### src/rtl/npi_pkg.sv
// ---------------------------------------------------------------------------
// npi_pkg
// Shared constants and types for the NPI write arbiter.
//   state_t        : arbiter FSM state encoding
//   NPI_BURST_LEN  : words per burst for the 128-byte Size code
//   NPI_SIZE_128B  : NPI Size code driven on every request
//   NPI_WR_BE      : write byte-enable, all lanes on
//   NPI_ALIGN_BITS : low address bits cleared for burst alignment
// ---------------------------------------------------------------------------
package npi_pkg;

    typedef enum logic [2:0] {
        ST_IDLE  = 3'd0,
        ST_GRANT = 3'd1,
        ST_PUSH  = 3'd2,
        ST_ADDR  = 3'd3,
        ST_DONE  = 3'd4
    } state_t;

    localparam int unsigned NPI_BURST_LEN  = 16;
    localparam logic [3:0]  NPI_SIZE_128B  = 4'h4;
    localparam logic [7:0]  NPI_WR_BE      = 8'hFF;
    localparam int unsigned NPI_ALIGN_BITS = 7;

endpackage

### src/rtl/rr_arb2.sv
// ---------------------------------------------------------------------------
// rr_arb2
// Two-requester round-robin selector with a last-grant pointer.
//   clk_i, rst_ni  : clock, asynchronous active-low reset
//   req_i[1:0]     : requests (bit n = requester n)
//   commit_i       : pulse recording commit_idx_i as the last granted
//   commit_idx_i   : requester that just finished its burst
//   grant_valid_o  : at least one request present
//   grant_idx_o    : winning requester index
// ---------------------------------------------------------------------------
module rr_arb2 (
    input  logic       clk_i,
    input  logic       rst_ni,
    input  logic [1:0] req_i,
    input  logic       commit_i,
    input  logic       commit_idx_i,
    output logic       grant_valid_o,
    output logic       grant_idx_o
);

    logic last_q;

    // Pointer starts at requester 1 so requester 0 wins the first contest.
    always_ff @(posedge clk_i or negedge rst_ni) begin
        if (!rst_ni) begin
            last_q <= 1'b1;
        end else if (commit_i) begin
            // NOTE: sequential state uses non-blocking assignments so every
            // register samples pre-edge values regardless of block ordering.
            last_q <= commit_idx_i;
        end
    end

    always_comb begin
        // NOTE: default first so no path through the block leaves the output
        // unassigned, which would otherwise infer a latch.
        grant_idx_o = 1'b0;
        unique case (req_i)
            2'b01:   grant_idx_o = 1'b0;
            2'b10:   grant_idx_o = 1'b1;
            2'b11:   grant_idx_o = ~last_q;
            default: grant_idx_o = 1'b0;
        endcase
    end

    assign grant_valid_o = |req_i;

endmodule

### src/rtl/npi_write_arbiter.sv
// ---------------------------------------------------------------------------
// npi_write_arbiter
// Arbitrates two burst writers onto one Xilinx MPMC NPI write port. Each burst
// pushes BURST_LEN words into the NPI write FIFO, then issues the address.
//   dram_clk, rst_n          : sole clock, asynchronous active-low reset
//   req0/1, addr0/1, data0/1 : requester burst request, byte address, FWFT word
//   pop0/1                   : requester word consumed this cycle
//   done0/1                  : one-cycle burst-complete pulse
//   XIL_NPI_*                : NPI write-side address and write-FIFO signals
// ---------------------------------------------------------------------------
module npi_write_arbiter
    import npi_pkg::*;
#(
    parameter int C_PI_ADDR_WIDTH = 32,
    parameter int C_PI_DATA_WIDTH = 64,
    parameter int BURST_LEN       = NPI_BURST_LEN
) (
    input  logic                       dram_clk,
    input  logic                       rst_n,
    input  logic                       req0,
    input  logic                       req1,
    input  logic [C_PI_ADDR_WIDTH-1:0] addr0,
    input  logic [C_PI_ADDR_WIDTH-1:0] addr1,
    input  logic [C_PI_DATA_WIDTH-1:0] data0,
    input  logic [C_PI_DATA_WIDTH-1:0] data1,
    output logic                       pop0,
    output logic                       pop1,
    output logic                       done0,
    output logic                       done1,
    output logic [C_PI_ADDR_WIDTH-1:0] XIL_NPI_Addr,
    output logic                       XIL_NPI_AddrReq,
    input  logic                       XIL_NPI_AddrAck,
    output logic                       XIL_NPI_RNW,
    output logic [3:0]                 XIL_NPI_Size,
    output logic                       XIL_NPI_RdModWr,
    output logic [C_PI_DATA_WIDTH-1:0] XIL_NPI_WrFIFO_Data,
    output logic [7:0]                 XIL_NPI_WrFIFO_BE,
    output logic                       XIL_NPI_WrFIFO_Push,
    output logic                       XIL_NPI_WrFIFO_Flush,
    input  logic                       XIL_NPI_WrFIFO_AlmostFull,
    input  logic                       XIL_NPI_InitDone
);

    localparam int CNT_W = $clog2(BURST_LEN + 1);
    localparam logic [CNT_W-1:0] LAST_WORD = CNT_W'(BURST_LEN - 1);
    localparam logic [C_PI_ADDR_WIDTH-1:0] ALIGN_MASK =
        {{(C_PI_ADDR_WIDTH - NPI_ALIGN_BITS){1'b1}}, {NPI_ALIGN_BITS{1'b0}}};

    state_t                     state_q;
    logic                       winner_q;
    logic [C_PI_ADDR_WIDTH-1:0] addr_q;
    logic [CNT_W-1:0]           cnt_q;
    logic                       addr_req_q;
    logic [1:0]                 done_q;

    logic push;
    logic rr_valid;
    logic rr_idx;

    rr_arb2 u_rr_arb2 (
        .clk_i        (dram_clk),
        .rst_ni       (rst_n),
        .req_i        ({req1, req0}),
        .commit_i     (state_q == ST_DONE),
        .commit_idx_i (winner_q),
        .grant_valid_o(rr_valid),
        .grant_idx_o  (rr_idx)
    );

    // A word moves only when the NPI FIFO has room; AlmostFull simply holds
    // the counter, so stalls neither drop nor repeat words.
    assign push = (state_q == ST_PUSH) && !XIL_NPI_WrFIFO_AlmostFull;

    always_ff @(posedge dram_clk or negedge rst_n) begin
        if (!rst_n) begin
            state_q    <= ST_IDLE;
            winner_q   <= 1'b0;
            addr_q     <= '0;
            cnt_q      <= '0;
            addr_req_q <= 1'b0;
            done_q     <= 2'b00;
        end else begin
            unique case (state_q)
                ST_IDLE: begin
                    if (XIL_NPI_InitDone && rr_valid) begin
                        winner_q <= rr_idx;
                        state_q  <= ST_GRANT;
                    end
                end
                ST_GRANT: begin
                    addr_q  <= (winner_q ? addr1 : addr0) & ALIGN_MASK;
                    cnt_q   <= '0;
                    state_q <= ST_PUSH;
                end
                ST_PUSH: begin
                    if (push) begin
                        cnt_q <= cnt_q + CNT_W'(1);
                        if (cnt_q == LAST_WORD) begin
                            addr_req_q <= 1'b1;
                            state_q    <= ST_ADDR;
                        end
                    end
                end
                ST_ADDR: begin
                    if (XIL_NPI_AddrAck) begin
                        addr_req_q       <= 1'b0;
                        done_q[winner_q] <= 1'b1;
                        state_q          <= ST_DONE;
                    end
                end
                ST_DONE: begin
                    done_q  <= 2'b00;
                    state_q <= ST_IDLE;
                end
                default: state_q <= ST_IDLE;
            endcase
        end
    end

    assign pop0  = push && !winner_q;
    assign pop1  = push &&  winner_q;
    assign done0 = done_q[0];
    assign done1 = done_q[1];

    assign XIL_NPI_Addr         = addr_q;
    assign XIL_NPI_AddrReq      = addr_req_q;
    assign XIL_NPI_RNW          = 1'b0;
    assign XIL_NPI_Size         = NPI_SIZE_128B;
    assign XIL_NPI_RdModWr      = 1'b0;
    assign XIL_NPI_WrFIFO_Data  = (state_q == ST_PUSH) ? (winner_q ? data1 : data0) : '0;
    assign XIL_NPI_WrFIFO_BE    = NPI_WR_BE;
    assign XIL_NPI_WrFIFO_Push  = push;
    assign XIL_NPI_WrFIFO_Flush = 1'b0;

endmodule

### config.mk
export PLATFORM = ihp-sg13g2
export DESIGN_NAME = npi_write_arbiter
export DESIGN_NICKNAME = d
export VERILOG_FILES = /design/src/rtl/npi_pkg.sv /design/src/rtl/rr_arb2.sv /design/src/rtl/npi_write_arbiter.sv
export SDC_FILE = /design/constraint.sdc
export NUM_CORES = 1
export LEC_CHECK = 0
export BUFFER_PORTS_ARGS = -buffer_cell sg13g2_buf_4
export CAP_MARGIN = 10
export CELL_PAD_IN_SITES_DETAIL_PLACEMENT = 1
export CELL_PAD_IN_SITES_GLOBAL_PLACEMENT = 1
export CORE_MARGIN = 20
export CORE_UTILIZATION = 29
export CTS_BUF_LIST = sg13g2_buf_16
export CTS_CLUSTER_DIAMETER = 200
export DETAILED_ROUTE_END_ITERATION = 8
export GPL_ROUTABILITY_DRIVEN = 0
export PLACE_DENSITY_LB_ADDON = 0.1
export SYNTH_ARGS = -nofsm -noshare
export SYNTH_HDL_FRONTEND = slang
export SYNTH_SLANG_ARGS = --single-unit
### constraint.sdc
create_clock -name dram_clk -period 2.6 [get_ports dram_clk]
set_clock_uncertainty 0.1 [all_clocks]
set_input_delay 0.39 -clock dram_clk [delete_from_list [all_inputs] [get_ports dram_clk]]
set_output_delay 0.39 -clock dram_clk [all_outputs]
set_load 0.03 [all_outputs]
Word level (Yosys, flattened, before mapping)

Index checks and enable logic that the tools add are counted.

Input port bits: 199
Flip-flop bits (word level): 38
Word-level logic and storage cells: 59
Output and inout bits: 117

Eq/ne operators: 11
Reductions and logical operators: 17
Bitwise logic cells: 2
Add/sub/neg operators: 1
Mux-type cells: 19
$lt $le $gt $ge: 2

Operator list:

| cell                                                       | count |
|---|---|
| 2-to-1 mux 64 bit                                          | 2 |
| 2-to-1 mux 32 bit                                          | 1 |
| 2-to-1 mux 3 bit                                           | 4 |
| one-hot mux 3 bit (4 select lines)                         | 1 |
| one-hot mux 5 bit (2 select lines)                         | 1 |
| AND reduction 4 bit                                        | 2 |
| equality test 3 x 2 -> 1 bit, second input constant        | 2 |
| != test 2 bit, second input constant                       | 3 |
| AND reduction 2 bit                                        | 3 |
| nonzero test 2 bit                                         | 3 |
| adder 5 x 1 -> 5 bit, second input constant                | 1 |
| equality test 5 x 4 -> 1 bit, second input constant        | 1 |
| logical AND 1 bit                                          | 5 |
| 2-to-1 mux 5 bit                                           | 1 |
| equality test 2 bit, second input constant                 | 2 |
| 2-to-1 mux 1 bit                                           | 4 |
| one-hot mux 1 bit (2 select lines)                         | 2 |
| one-hot mux 2 bit (2 select lines)                         | 1 |
| equality test 3 x 1 -> 1 bit, second input constant        | 1 |
| equality test 3 bit, second input constant                 | 1 |
| zero test 3 bit                                            | 1 |
| zero test 1 bit                                            | 2 |
| less-than comparator 1 x 2 -> 1 bit, second input constant | 1 |
| 2-to-1 mux 2 bit                                           | 1 |
| 6 further kinds                                            | 6 |

Longest topological paths before layout

Gate-level depths: netlist of run 1.

Word-level depth: 7
Gate-level depth with buffers: 6
Depth with buffers taken out: 4

By module

From an unflattened synthesis of run 1, not the netlist that was laid out.

Cells, all modules: 452
Area, all modules: 5637.3 um^2

Modules (own cells, without submodules):

| module            | cells each | area each (um^2) | instances |
|---|---|---|---|
| npi_write_arbiter | 446        | 5544.8           | 1 |
| rr_arb2           | 6          | 92.5             | 1 |

Worst setup path before layout of run 1

No wires, ideal clock.

Kind: flip-flop to output port
From: register state_q[1]
To: output port XIL_NPI_WrFIFO_Data[0]
Slack: 1.224 ns
Buffers on the path: 2
Stages on the path, launching flop included: 6
Data arrival time: 0.886 ns
Required time: 2.110 ns
Path through: dfrbpq_1 > nor2b_2 > nand2_1 > buf_4 > buf_4 > nor2_1

Longest elaborated chain between the ends: 2

Ends and longest elaborated chain:

| what                         | line                     | RTL |
|---|---|---|
| start, declared              | npi_write_arbiter.sv:49  | `state_t state_q;` |
| start signal, assigned       | npi_write_arbiter.sv:76  | `state_q <= ST_IDLE;` |
| start signal, assigned       | npi_write_arbiter.sv:87  | `state_q <= ST_GRANT;` |
| start signal, assigned       | npi_write_arbiter.sv:93  | `state_q <= ST_PUSH;` |
| equality test 3 x 2 -> 1 bit | npi_write_arbiter.sv:130 | `assign XIL_NPI_WrFIFO_Data = (state_q == ST_PUSH) ? (winner_q ? data1 : data0) : '0;` |
| 2-to-1 mux 64 bit            | npi_write_arbiter.sv:130 |  |
| end, declared                | npi_write_arbiter.sv:36  | `output logic [C_PI_DATA_WIDTH-1:0] XIL_NPI_WrFIFO_Data,` |

Every way passes these cells.

Worst setup path in the final report of run 1

From: register state_q[1]
To: output port XIL_NPI_WrFIFO_Data[60]

The elaborated chain is that of the path after synthesis.

==> flow_results.xml, run 1 <==
<?xml version="1.0" encoding="UTF-8"?>
<metrics>
  <group name="status">
    <metric name="status" unit="">finished, final reports clean</metric>
  </group>
  <group name="routing">
    <metric name="detailedRoute.firstIterationViolations" unit="">140</metric>
    <metric name="wl_metal3" unit="um">11390</metric>
    <metric name="detail_route.vias_per_cell" unit="">5.028</metric>
    <metric name="dr_total_vias" unit="">3771</metric>
    <metric name="wl" unit="um">24200</metric>
    <metric name="metal4_wirelength" unit="um">257</metric>
    <metric name="ant_nets" unit="">0</metric>
    <metric name="drt_pass1_iterations" unit="">6</metric>
    <metric name="dr.max_layer_used" unit="">Metal4</metric>
    <metric name="routed_wire_length_per_instance" unit="um">32.26</metric>
    <metric name="routedLengthmetal2" unit="um">12550</metric>
    <metric name="drc_errors" unit="">0</metric>
  </group>
  <group name="clock_tree">
    <metric name="cts_root_buffer" unit="">sg13g2_buf_16</metric>
    <metric name="cts.path.max_buffers" unit="">2</metric>
    <metric name="cts_made_buffers" unit="">9</metric>
    <metric name="clkTransAtPathRegs" unit="ns">0.02</metric>
    <metric name="cts_hold_repair.buffers" unit="">0</metric>
    <metric name="numClockSinks" unit="">38</metric>
    <metric name="worstSkewPairLatency" unit="ns">0.16</metric>
    <metric name="resized_cells_post_cts" unit="">0</metric>
    <metric name="buffers_inserted_during_post_cts_setup_optimization" unit="">0</metric>
    <metric name="cts_tree" unit="">done</metric>
    <metric name="cts_htree_levels" unit="">3</metric>
  </group>
  <group name="synthesis">
    <metric name="syn_area" unit="um2">5383</metric>
    <metric name="synth_cell_type_count" unit="">28</metric>
    <metric name="synth_top_flop_cell" unit="">sg13g2_dfrbpq_1</metric>
    <metric name="synthesis.instances" unit="">443</metric>
    <metric name="synth-seq-area-share" unit="%">34.58</metric>
    <metric name="yosys.area.top_type" unit="">sg13g2_dfrbpq_1</metric>
    <metric name="yosysWarningCount" unit="">1</metric>
    <metric name="synth_top_area_share" unit="%">34.58</metric>
    <metric name="synth_area_leaders" unit="">sg13g2_dfrbpq_1, sg13g2_a21oi_1, sg13g2_and2_1, sg13g2_nor2_1, sg13g2_buf_1</metric>
    <metric name="synth_most_common_cell" unit="">sg13g2_a21oi_1</metric>
    <metric name="ys_ff_latch" unit="">38</metric>
    <metric name="synth.avg_cell_area" unit="um2">12.15</metric>
    <metric name="synth_top_cells_by_count" unit="">sg13g2_a21oi_1, sg13g2_nor2_1, sg13g2_and2_1</metric>
  </group>
  <group name="power">
    <metric name="power_leakage" unit="uW">0.5143</metric>
    <metric name="cell_internal_pwr" unit="uW">2858</metric>
    <metric name="share_seq_of_total_power" unit="%">25.1</metric>
    <metric name="combPwrFrac" unit="%">60.7</metric>
    <metric name="vdd_ir_drop_max" unit="mV">3.872</metric>
    <metric name="clock_power_share" unit="%">14.2</metric>
    <metric name="net-switching-power" unit="uW">2079</metric>
    <metric name="switching_share" unit="%">42.10</metric>
    <metric name="power_density" unit="nW/um2">499.2</metric>
  </group>
  <group name="timing">
    <metric name="grt_setup_unrepaired" unit="">no</metric>
    <metric name="finalCritPeriodShare" unit="%">80.23</metric>
    <metric name="fanout_violations" unit="">0</metric>
    <metric name="hold_viol_final" unit="">0</metric>
    <metric name="finalCriticalPeriod" unit="ns">2.086</metric>
    <metric name="finalMaxSlewViolations" unit="">0</metric>
    <metric name="final_critical_path_setup_slack" unit="ns">0.5141</metric>
    <metric name="fmax" unit="GHz">0.4794</metric>
    <metric name="finalSetupViolCount" unit="">0</metric>
    <metric name="timing.setup.tns" unit="ns">0</metric>
    <metric name="slew-limit-headroom" unit="%">78.20</metric>
    <metric name="worst_slew_pin_slew" unit="ns">0.5465</metric>
  </group>
  <group name="floorplan">
    <metric name="count_of_inserted_tapcells" unit="">0</metric>
    <metric name="die_w" unit="um">176.2</metric>
    <metric name="die-area" unit="um2">31060</metric>
    <metric name="core_area" unit="um2">17970</metric>
    <metric name="die-height" unit="um">176.2</metric>
    <metric name="boundaryPins" unit="">316</metric>
    <metric name="rows" unit="">35</metric>
    <metric name="start_util" unit="%">29.95</metric>
  </group>
  <group name="setup_path">
    <metric name="maximum_fanout_encountered_on_the_critical_timing_path" unit="">8</metric>
    <metric name="kind_of_start_point_of_the_critical_path" unit="">flip-flop</metric>
    <metric name="endpoint_kind" unit="">output pin</metric>
    <metric name="critPathArrivalTime" unit="ns">1.60</metric>
    <metric name="critPathKind" unit="">flip-flop to output pin</metric>
    <metric name="worstPathRequired" unit="ns">2.11</metric>
    <metric name="ff2ff_setup_slack" unit="ns">1.02</metric>
  </group>
  <group name="place">
    <metric name="port_buffers" unit="">279</metric>
    <metric name="dp_hpwl" unit="um">21530</metric>
    <metric name="dpl.cell_count" unit="">739</metric>
    <metric name="post-place-ws" unit="ns">0.7028</metric>
  </group>
  <group name="run">
    <metric name="cap_violations" unit="">0</metric>
  </group>
  <group name="global_routing">
    <metric name="initial_antenna_violation_count" unit="">0</metric>
    <metric name="largest_net_degree_at_the_start_of_global_routing" unit="">9</metric>
    <metric name="grt_pass1_vias" unit="">4223</metric>
    <metric name="global_route.usage.total" unit="%">10.38</metric>
    <metric name="wire_length_of_the_first_global_routing_pass" unit="um">34790</metric>
    <metric name="grt_overflow" unit="">0</metric>
  </group>
  <group name="layout">
    <metric name="layout-drive-gt1-share" unit="%">39.20</metric>
    <metric name="fillerInstances" unit="">1321</metric>
    <metric name="fin_util" unit="%">55.03</metric>
    <metric name="antenna_cells_inserted" unit="">0</metric>
    <metric name="final_net_count" unit="">949</metric>
    <metric name="area_growth" unit="%">83.72</metric>
    <metric name="layout.cells.non_filler" unit="">750</metric>
  </group>
  <group name="hold_path">
    <metric name="path_class_of_the_lowest_slack_min_delay_path" unit="">flip-flop to flip-flop</metric>
  </group>
</metrics>
## metrics by stage
stage | total power [uW] | hold slack, ns | instance area, um2
floorplan | 2895 | 0.1633 | 5528
global placement | 4163 | 0.1900 | 9471
detailed placement | 4259 | 0.1929 | 9471
CTS | 4982 | 0.1988 | 9890
global route | 5233 | 0.2180 | 9890
finish | 4937 | 0.1958 | 9890
## worst max-delay path: stages (launching register included)
cell and delay [ns]:
sg13g2_dfrbpq_1 0.27, sg13g2_nor2b_2 0.20, sg13g2_nand2_1 0.17, sg13g2_buf_1 0.17, sg13g2_buf_1 0.16, sg13g2_buf_1 0.18
sg13g2_nor2_1 0.13, sg13g2_buf_4 0.15
## power by group through the flow
stage / combinational [uW] / clock (uW) / sequential (uW)
global placement: 2930 / 0 / 1230
finish: 3000 / 701 / 1240
floorplan: 1520 / 0 / 1370
global route: 3240 / 731 / 1260
detailed placement: 3010 / 0 / 1240
CTS: 3030 / 708 / 1240
## kinds of logic (layout without fill, tap and decap cells)
| family | Yosys count | in the layout | synth area share [%] |
|---|---|---|---|
| xor gates and xnor gates | 1 | 1 | 0.2696 |
| DFF | 38 | 38 | 34.58 |
| buffers and inverters | 66 | 353 | 10.21 |
| muxes | 1 | 1 | 0.3370 |
| other | 2 | 22 | 0.2696 |
| AOI/OAI and AO/OA | 125 | 125 | 21.23 |
| and+or+nand+nor | 210 | 210 | 33.10 |
## final cells by class
cell class	instances	area (um2)	area share [%]
timing repair buffer	333	4443	44.93
multi-input combinational	337	2957	29.90
clock buffer	9	408.2	4.128
sequential	38	1862	18.82
clock inverter	2	10.89	0.1101
tie	22	159.7	1.614
inverter	9	48.99	0.4953
## state kept, by name, indices dropped and copies added, names as in the netlist
register,flops
XIL_NPI_AddrReq,1
state_q,3
u_rr_arb2.last_q,1
cnt_q,5
done_q,2
winner_q,1
XIL_NPI_Addr,25
## layer usage
| layer | global-route usage [%] | vias to the layer above |
|---|---|---|
| Metal1 | - | 2052 |
| Metal2 | 25.67 | 1684 |
| Metal3 | 16.83 | 35 |
| Metal4 | 0.07335 | 0 |
| Metal5 | 0 | - |
## cells in the final DEF (no fill, tap or decap), types with 2 or more instances in the layout
| master | count |
|---|---|
| sg13g2_nand3b_1 | 2 |
| sg13g2_nand4_1 | 2 |
| sg13g2_and3_1 | 2 |
| sg13g2_buf_4 | 279 |
| sg13g2_tiehi | 9 |
| sg13g2_tielo | 13 |
| sg13g2_nor4_1 | 2 |
| sg13g2_dfrbpq_1 | 38 |
| sg13g2_o21ai_1 | 5 |
| sg13g2_inv_1 | 11 |
| sg13g2_nor3_1 | 4 |
| sg13g2_nand3_1 | 2 |
| sg13g2_buf_16 | 9 |
| sg13g2_a21oi_1 | 117 |
| sg13g2_buf_1 | 53 |
| sg13g2_a21o_1 | 2 |
| sg13g2_nand2_1 | 7 |
| sg13g2_and2_1 | 91 |
| sg13g2_nor2_1 | 92 |
## worst paths after layout
path | cells past startpoint | end | start
max in group asynchronous | 3 | XIL_NPI_Addr[11] | rst_n
worst max-delay path | 7 | XIL_NPI_WrFIFO_Data[60] | state_q[1]
worst min register to register | 2 | u_rr_arb2.last_q | u_rr_arb2.last_q
worst max register to register | 6 | XIL_NPI_Addr[10] | state_q[0]
min in group asynchronous | 1 | cnt_q[0] | rst_n
worst min-delay path | 2 | u_rr_arb2.last_q | u_rr_arb2.last_q
(Power assumes the default switching activity.)
==> run 2, diff against run 1 <==
CORE_UTILIZATION = 24   (was 29)
clock period = 1.7 ns   (was 2.6 ns; I/O delays follow)
==> run 2 against run 1 <==
  * Worst hold slack worse by 0.0065 ns
  * Sequential share of layout area down 0.41 points
  * Count of clock-buffer cells in the layout unchanged
  * Sequential power up 52%
  * Routed wire length up 1.8%
  * Global-route usage down 1.3 points
  * Combinational power up 58%
  * Sequential cell count unchanged
==> flow_results.xml, run 2 (synthesized netlist as in run 1, its figures left out) <==
<?xml version="1.0" encoding="UTF-8"?>
<metrics>
  <group name="clock_tree">
    <metric name="worstSkewPairLatency" unit="ns">0.16</metric>
    <metric name="numClockSinks" unit="">38</metric>
    <metric name="cts_tree" unit="">done</metric>
    <metric name="cts.path.max_buffers" unit="">2</metric>
    <metric name="cts_htree_levels" unit="">3</metric>
    <metric name="clkTransAtPathRegs" unit="ns">0.02</metric>
    <metric name="cts_root_buffer" unit="">sg13g2_buf_16</metric>
    <metric name="cts_made_buffers" unit="">9</metric>
  </group>
  <group name="timing">
    <metric name="worst_hold_slack" unit="ns">0.1894</metric>
    <metric name="fanout_violations" unit="">0</metric>
    <metric name="finalSetupViolCount" unit="">0</metric>
    <metric name="slew-limit-headroom" unit="%">89.00</metric>
    <metric name="worst_slew_pin_slew" unit="ns">0.2759</metric>
    <metric name="finalCritPeriodShare" unit="%">92.39</metric>
    <metric name="fmax" unit="GHz">0.6367</metric>
    <metric name="grt_setup_unrepaired" unit="">no</metric>
    <metric name="hold_viol_final" unit="">0</metric>
    <metric name="finalMaxSlewViolations" unit="">0</metric>
    <metric name="finalCriticalPeriod" unit="ns">1.571</metric>
  </group>
  <group name="power">
    <metric name="power_density" unit="nW/um2">761.6</metric>
    <metric name="vdd_ir_drop_max" unit="mV">8.853</metric>
    <metric name="power_leakage" unit="uW">0.7258</metric>
    <metric name="power_total" unit="uW">7701</metric>
  </group>
  <group name="layout">
    <metric name="antenna_cells_inserted" unit="">0</metric>
    <metric name="post-route-cell-area" unit="um2">10110</metric>
    <metric name="layout-drive-gt1-share" unit="%">40.76</metric>
    <metric name="largest_register_ffs" unit="">25</metric>
    <metric name="area_growth" unit="%">87.83</metric>
    <metric name="fin_util" unit="%">47.16</metric>
    <metric name="layout.cells.non_filler" unit="">768</metric>
    <metric name="layout.cells.most_common_list" unit="">sg13g2_buf_4, sg13g2_a21oi_1, sg13g2_nor2_1</metric>
    <metric name="final_net_count" unit="">967</metric>
    <metric name="leading_cell_type_in_the_layout_fill_and_taps_excluded" unit="">sg13g2_buf_4</metric>
  </group>
  <group name="floorplan">
    <metric name="rows" unit="">38</metric>
    <metric name="die-height" unit="um">189.8</metric>
    <metric name="boundaryPins" unit="">316</metric>
    <metric name="count_of_inserted_tapcells" unit="">0</metric>
    <metric name="die-area" unit="um2">36010</metric>
    <metric name="start_util" unit="%">25.11</metric>
    <metric name="die_w" unit="um">189.8</metric>
    <metric name="core_area" unit="um2">21440</metric>
  </group>
  <group name="routing">
    <metric name="routed_wire_length_per_instance" unit="um">32.06</metric>
    <metric name="drt_pass1_iterations" unit="">4</metric>
    <metric name="drc_errors" unit="">0</metric>
    <metric name="detailedRoute.firstIterationViolations" unit="">129</metric>
    <metric name="dr_total_vias" unit="">3847</metric>
    <metric name="wl" unit="um">24620</metric>
    <metric name="ant_nets" unit="">0</metric>
    <metric name="detail_route.vias_per_cell" unit="">5.009</metric>
  </group>
  <group name="place">
    <metric name="dp_hpwl" unit="um">22440</metric>
    <metric name="dpl.cell_count" unit="">754</metric>
    <metric name="placed_area" unit="um2">9645</metric>
    <metric name="port_buffers" unit="">279</metric>
  </group>
  <group name="setup_path">
    <metric name="worst_path_max_delay_cell" unit="">sg13g2_dfrbpq_1</metric>
    <metric name="critPathKind" unit="">flip-flop to output pin</metric>
    <metric name="endpoint_kind" unit="">output pin</metric>
    <metric name="critPathArrivalTime" unit="ns">1.22</metric>
    <metric name="kind_of_start_point_of_the_critical_path" unit="">flip-flop</metric>
    <metric name="r2r_cells" unit="">7</metric>
    <metric name="maximum_fanout_encountered_on_the_critical_timing_path" unit="">8</metric>
    <metric name="worstPathRequired" unit="ns">1.34</metric>
    <metric name="timing.critical_path.cells" unit="">nor2b_2 &gt; nand2_2 &gt; buf_8 &gt; buf_4 &gt; buf_1 &gt; nor2_1 &gt; buf_4</metric>
    <metric name="slowest_delay" unit="ns">0.25</metric>
    <metric name="critPathMostFrequentCell" unit="">sg13g2_buf_4</metric>
  </group>
  <group name="global_routing">
    <metric name="global_route.usage.total" unit="%">9.062</metric>
    <metric name="largest_net_degree_at_the_start_of_global_routing" unit="">9</metric>
    <metric name="wire_length_of_the_first_global_routing_pass" unit="um">35390</metric>
    <metric name="initial_antenna_violation_count" unit="">0</metric>
    <metric name="grt_pass1_vias" unit="">4378</metric>
    <metric name="grt_overflow" unit="">0</metric>
  </group>
  <group name="run">
    <metric name="cap_violations" unit="">0</metric>
  </group>
  <group name="hold_path">
    <metric name="path_class_of_the_lowest_slack_min_delay_path" unit="">input port to flip-flop</metric>
    <metric name="hold_depth" unit="">3</metric>
  </group>
  <group name="status">
    <metric name="status" unit="">finished, final reports clean</metric>
  </group>
</metrics>
## run 2: cell count changes in the layout (fill, tap and decap cells not counted)
cell	delta
sg13g2_nand2_2	+1
sg13g2_inv_1	-1
sg13g2_buf_4	+2
sg13g2_nand2_1	-1
sg13g2_buf_8	+3
sg13g2_buf_2	+12
sg13g2_inv_2	+1
sg13g2_buf_1	+1
## run 2: final timing paths
kind | to | slack [ns] | start
setup / recovery | XIL_NPI_WrFIFO_Data[14] | 0.13 | state_q[1]
hold / removal | winner_q | 0.19 | req1
setup reg to reg | XIL_NPI_Addr[9] | 0.32 | state_q[0]
hold reg to reg | u_rr_arb2.last_q | 0.19 | u_rr_arb2.last_q
max in group asynchronous | XIL_NPI_Addr[19] | 0.82 | rst_n
min in group asynchronous | XIL_NPI_Addr[25] | 0.20 | rst_n
## run 2: layer usage
metal | wire length [um] | GRT usage, %
Metal2 | 12100 | 20.62
Metal3 | 12350 | 16.04
Metal4 | 178 | 0.03709
Metal5 | 0 | 0
## run 2: timing repair
item,CTS,global route
pin swaps,0,1
resized for setup,3,1
setup endpoints to repair,38,32
hold buffers,0,0
hold endpoints to repair,0,0
setup buffers,0,3
## run 2: worst max-delay path: cells and delay by family (launching register included)
| kind | cells | cell delay (ns) |
|---|---|---|
| buf+inv | 4 | 0.46 |
| flops | 1 | 0.25 |
| simple gates | 3 | 0.34 |
## run 2: where the power goes
part | internal, uW | switching (uW)
clock | 771 | 296
combinational | 2040 | 2710
sequential | 1720 | 159
## run 2: layout make-up
type,count,area (um2)
Inverter,9,50.80
Multi-Input combinational cell,337,2961
Tie cell,22,159.7
Fill cell,1587,11330
Clock buffer,9,408.2
Timing Repair Buffer,351,4659
Sequential cell,38,1862
Clock inverter,2,10.89
## run 2: through the flow
stage | setup TNS (ns) | setup slack, ns
finish | 0 | 0.1295
detailed placement | 0 | 0.06980
global route | 0 | 0.02343
global placement | 0 | 0.1479
floorplan | 0 | 0.4589
CTS | -0.004960 | -0.004960
==> run 3, diff against run 2 <==
PLACE_DENSITY_LB_ADDON = 0.08   (was 0.1)
==> run 3 against run 2 <==
  * Critical path depth is the same
  * Largest cell class unchanged
  * Worst hold slack lost 0.014 ns
  * Sequential power is essentially flat
  * Power shrank 0.77%
  * Global-route usage is essentially flat
  * Critical endpoint is now XIL_NPI_WrFIFO_Data[48]
  * Sequential cell count is the same
  * Maximum frequency shrank 1.4%
==> flow_results.xml, run 3 (synthesized netlist as in run 1, its figures left out) <==
<?xml version="1.0" encoding="UTF-8"?>
<metrics>
  <group name="layout">
    <metric name="fin_util" unit="%">46.74</metric>
    <metric name="final_net_count" unit="">961</metric>
    <metric name="area_growth" unit="%">86.18</metric>
    <metric name="largest_register_ffs" unit="">25</metric>
    <metric name="layout-drive-gt1-share" unit="%">39.90</metric>
    <metric name="leading_cell_type_in_the_layout_fill_and_taps_excluded" unit="">sg13g2_buf_4</metric>
    <metric name="antenna_cells_inserted" unit="">0</metric>
    <metric name="layout.cells.most_common_list" unit="">sg13g2_buf_4, sg13g2_a21oi_1, sg13g2_nor2_1</metric>
    <metric name="layout.cells.non_filler" unit="">762</metric>
  </group>
  <group name="global_routing">
    <metric name="wire_length_of_the_first_global_routing_pass" unit="um">35440</metric>
    <metric name="grt_pass1_vias" unit="">4371</metric>
    <metric name="grt_overflow" unit="">0</metric>
    <metric name="global_route.usage.total" unit="%">9.100</metric>
    <metric name="initial_antenna_violation_count" unit="">0</metric>
    <metric name="largest_net_degree_at_the_start_of_global_routing" unit="">9</metric>
  </group>
  <group name="power">
    <metric name="power_total" unit="uW">7642</metric>
    <metric name="power_density" unit="nW/um2">762.5</metric>
    <metric name="vdd_ir_drop_max" unit="mV">9.453</metric>
    <metric name="power_leakage" unit="uW">0.7289</metric>
  </group>
  <group name="clock_tree">
    <metric name="cts_tree" unit="">done</metric>
    <metric name="cts.path.max_buffers" unit="">2</metric>
    <metric name="cts_htree_levels" unit="">3</metric>
    <metric name="worstSkewPairLatency" unit="ns">0.16</metric>
    <metric name="numClockSinks" unit="">38</metric>
    <metric name="cts_root_buffer" unit="">sg13g2_buf_16</metric>
    <metric name="cts_hold_repair.buffers" unit="">0</metric>
    <metric name="buffers_inserted_during_post_cts_setup_optimization" unit="">0</metric>
    <metric name="clkTransAtPathRegs" unit="ns">0.02</metric>
    <metric name="cts_made_buffers" unit="">9</metric>
  </group>
  <group name="routing">
    <metric name="routedLengthmetal2" unit="um">11740</metric>
    <metric name="detailedRoute.firstIterationViolations" unit="">92</metric>
    <metric name="detail_route.vias_per_cell" unit="">5.001</metric>
    <metric name="dr_total_vias" unit="">3811</metric>
    <metric name="drc_errors" unit="">0</metric>
    <metric name="routed_wire_length_per_instance" unit="um">32.53</metric>
    <metric name="wl_metal3" unit="um">12900</metric>
    <metric name="drt_pass1_iterations" unit="">4</metric>
    <metric name="ant_nets" unit="">0</metric>
    <metric name="metal4_wirelength" unit="um">150</metric>
    <metric name="wl" unit="um">24790</metric>
  </group>
  <group name="timing">
    <metric name="finalMaxSlewViolations" unit="">0</metric>
    <metric name="finalSetupViolCount" unit="">0</metric>
    <metric name="finalCritPeriodShare" unit="%">93.70</metric>
    <metric name="slew-limit-headroom" unit="%">88.99</metric>
    <metric name="worst_slew_pin_slew" unit="ns">0.2761</metric>
    <metric name="fanout_violations" unit="">0</metric>
    <metric name="final_critical_path_setup_slack" unit="ns">0.1071</metric>
    <metric name="timing.setup.tns" unit="ns">0</metric>
    <metric name="grt_setup_unrepaired" unit="">no</metric>
    <metric name="hold_viol_final" unit="">0</metric>
    <metric name="fmax" unit="GHz">0.6278</metric>
    <metric name="finalCriticalPeriod" unit="ns">1.593</metric>
  </group>
  <group name="floorplan">
    <metric name="core_area" unit="um2">21440</metric>
    <metric name="die-area" unit="um2">36010</metric>
    <metric name="die-height" unit="um">189.8</metric>
    <metric name="count_of_inserted_tapcells" unit="">0</metric>
    <metric name="die_w" unit="um">189.8</metric>
    <metric name="boundaryPins" unit="">316</metric>
    <metric name="rows" unit="">38</metric>
    <metric name="start_util" unit="%">25.11</metric>
  </group>
  <group name="place">
    <metric name="dp_hpwl" unit="um">22430</metric>
    <metric name="port_buffers" unit="">279</metric>
    <metric name="dpl.cell_count" unit="">751</metric>
    <metric name="post-place-ws" unit="ns">0.2039</metric>
  </group>
  <group name="status">
    <metric name="status" unit="">finished, final reports clean</metric>
  </group>
  <group name="run">
    <metric name="cap_violations" unit="">0</metric>
  </group>
  <group name="setup_path">
    <metric name="endpoint_kind" unit="">output pin</metric>
    <metric name="maximum_fanout_encountered_on_the_critical_timing_path" unit="">8</metric>
    <metric name="worstPathRequired" unit="ns">1.34</metric>
    <metric name="critPathArrivalTime" unit="ns">1.24</metric>
    <metric name="critPathKind" unit="">flip-flop to output pin</metric>
    <metric name="kind_of_start_point_of_the_critical_path" unit="">flip-flop</metric>
  </group>
  <group name="hold_path">
    <metric name="path_class_of_the_lowest_slack_min_delay_path" unit="">input port to flip-flop</metric>
  </group>
</metrics>
run 3: cell count changes in the layout (fill, tap and decap cells not counted), sizes merged:
cell	before	now
buf	360	354
run 3: timing repair:
action                     CTS  global route
setup endpoints to repair    0            37
resized for setup            0             1
hold endpoints to repair     0             0
run 3: final cells by class:
class                           count  area, um2
Fill cell                        1587      11420
Timing Repair Buffer              345       4572
Multi-Input combinational cell    337       2961
Sequential cell                    38       1862
Clock buffer                        9      408.2
Tie cell                           22      159.7
Inverter                            9      48.99
Clock inverter                      2      10.89
run 3: critical path, cell delays in order (launching register included):
cell             delay (ns)
sg13g2_dfrbpq_1        0.26
sg13g2_buf_2           0.17
sg13g2_buf_2           0.12
sg13g2_buf_1           0.15
sg13g2_and2_1          0.12
sg13g2_a21oi_1         0.04
sg13g2_nor2_1          0.09
sg13g2_buf_4           0.13
run 3: final timing paths:
check	slack, ns	startpoint	cells after the start	to
max in group asynchronous	0.91	rst_n	3	XIL_NPI_Addr[16]
worst min register to register	0.19	u_rr_arb2.last_q	2	u_rr_arb2.last_q
worst min-delay path	0.18	req1	3	winner_q
min in group asynchronous	0.20	rst_n	1	XIL_NPI_AddrReq
worst max register to register	0.38	state_q[0]	7	XIL_NPI_Addr[8]
worst max-delay path	0.11	winner_q	7	XIL_NPI_WrFIFO_Data[48]
run 3: power by group:
group          internal, uW  total [uW]  switching [uW]
registers              1720        1890             173
clock network           771        1070             298
logic                  1970        4680            2710
run 3: through the flow:
step / hold WS, ns / instance area [um2]
final: 0.1756 / 10020
after global routing: 0.1748 / 10020
after CTS: 0.1632 / 10020
after detailed placement: 0.1800 / 9600
after global placement: 0.1802 / 9600
after floorplan: 0.1633 / 5528
run 3: layer usage:
layer | vias up | share of wire [%] | global-route usage [%]
Metal4 | 0 | 0.61 | 0.08655
Metal3 | 16 | 52 | 16.70
Metal2 | 1721 | 47 | 19.89
Metal5 | - | 0 | 0
Metal1 | 2074 | - | -
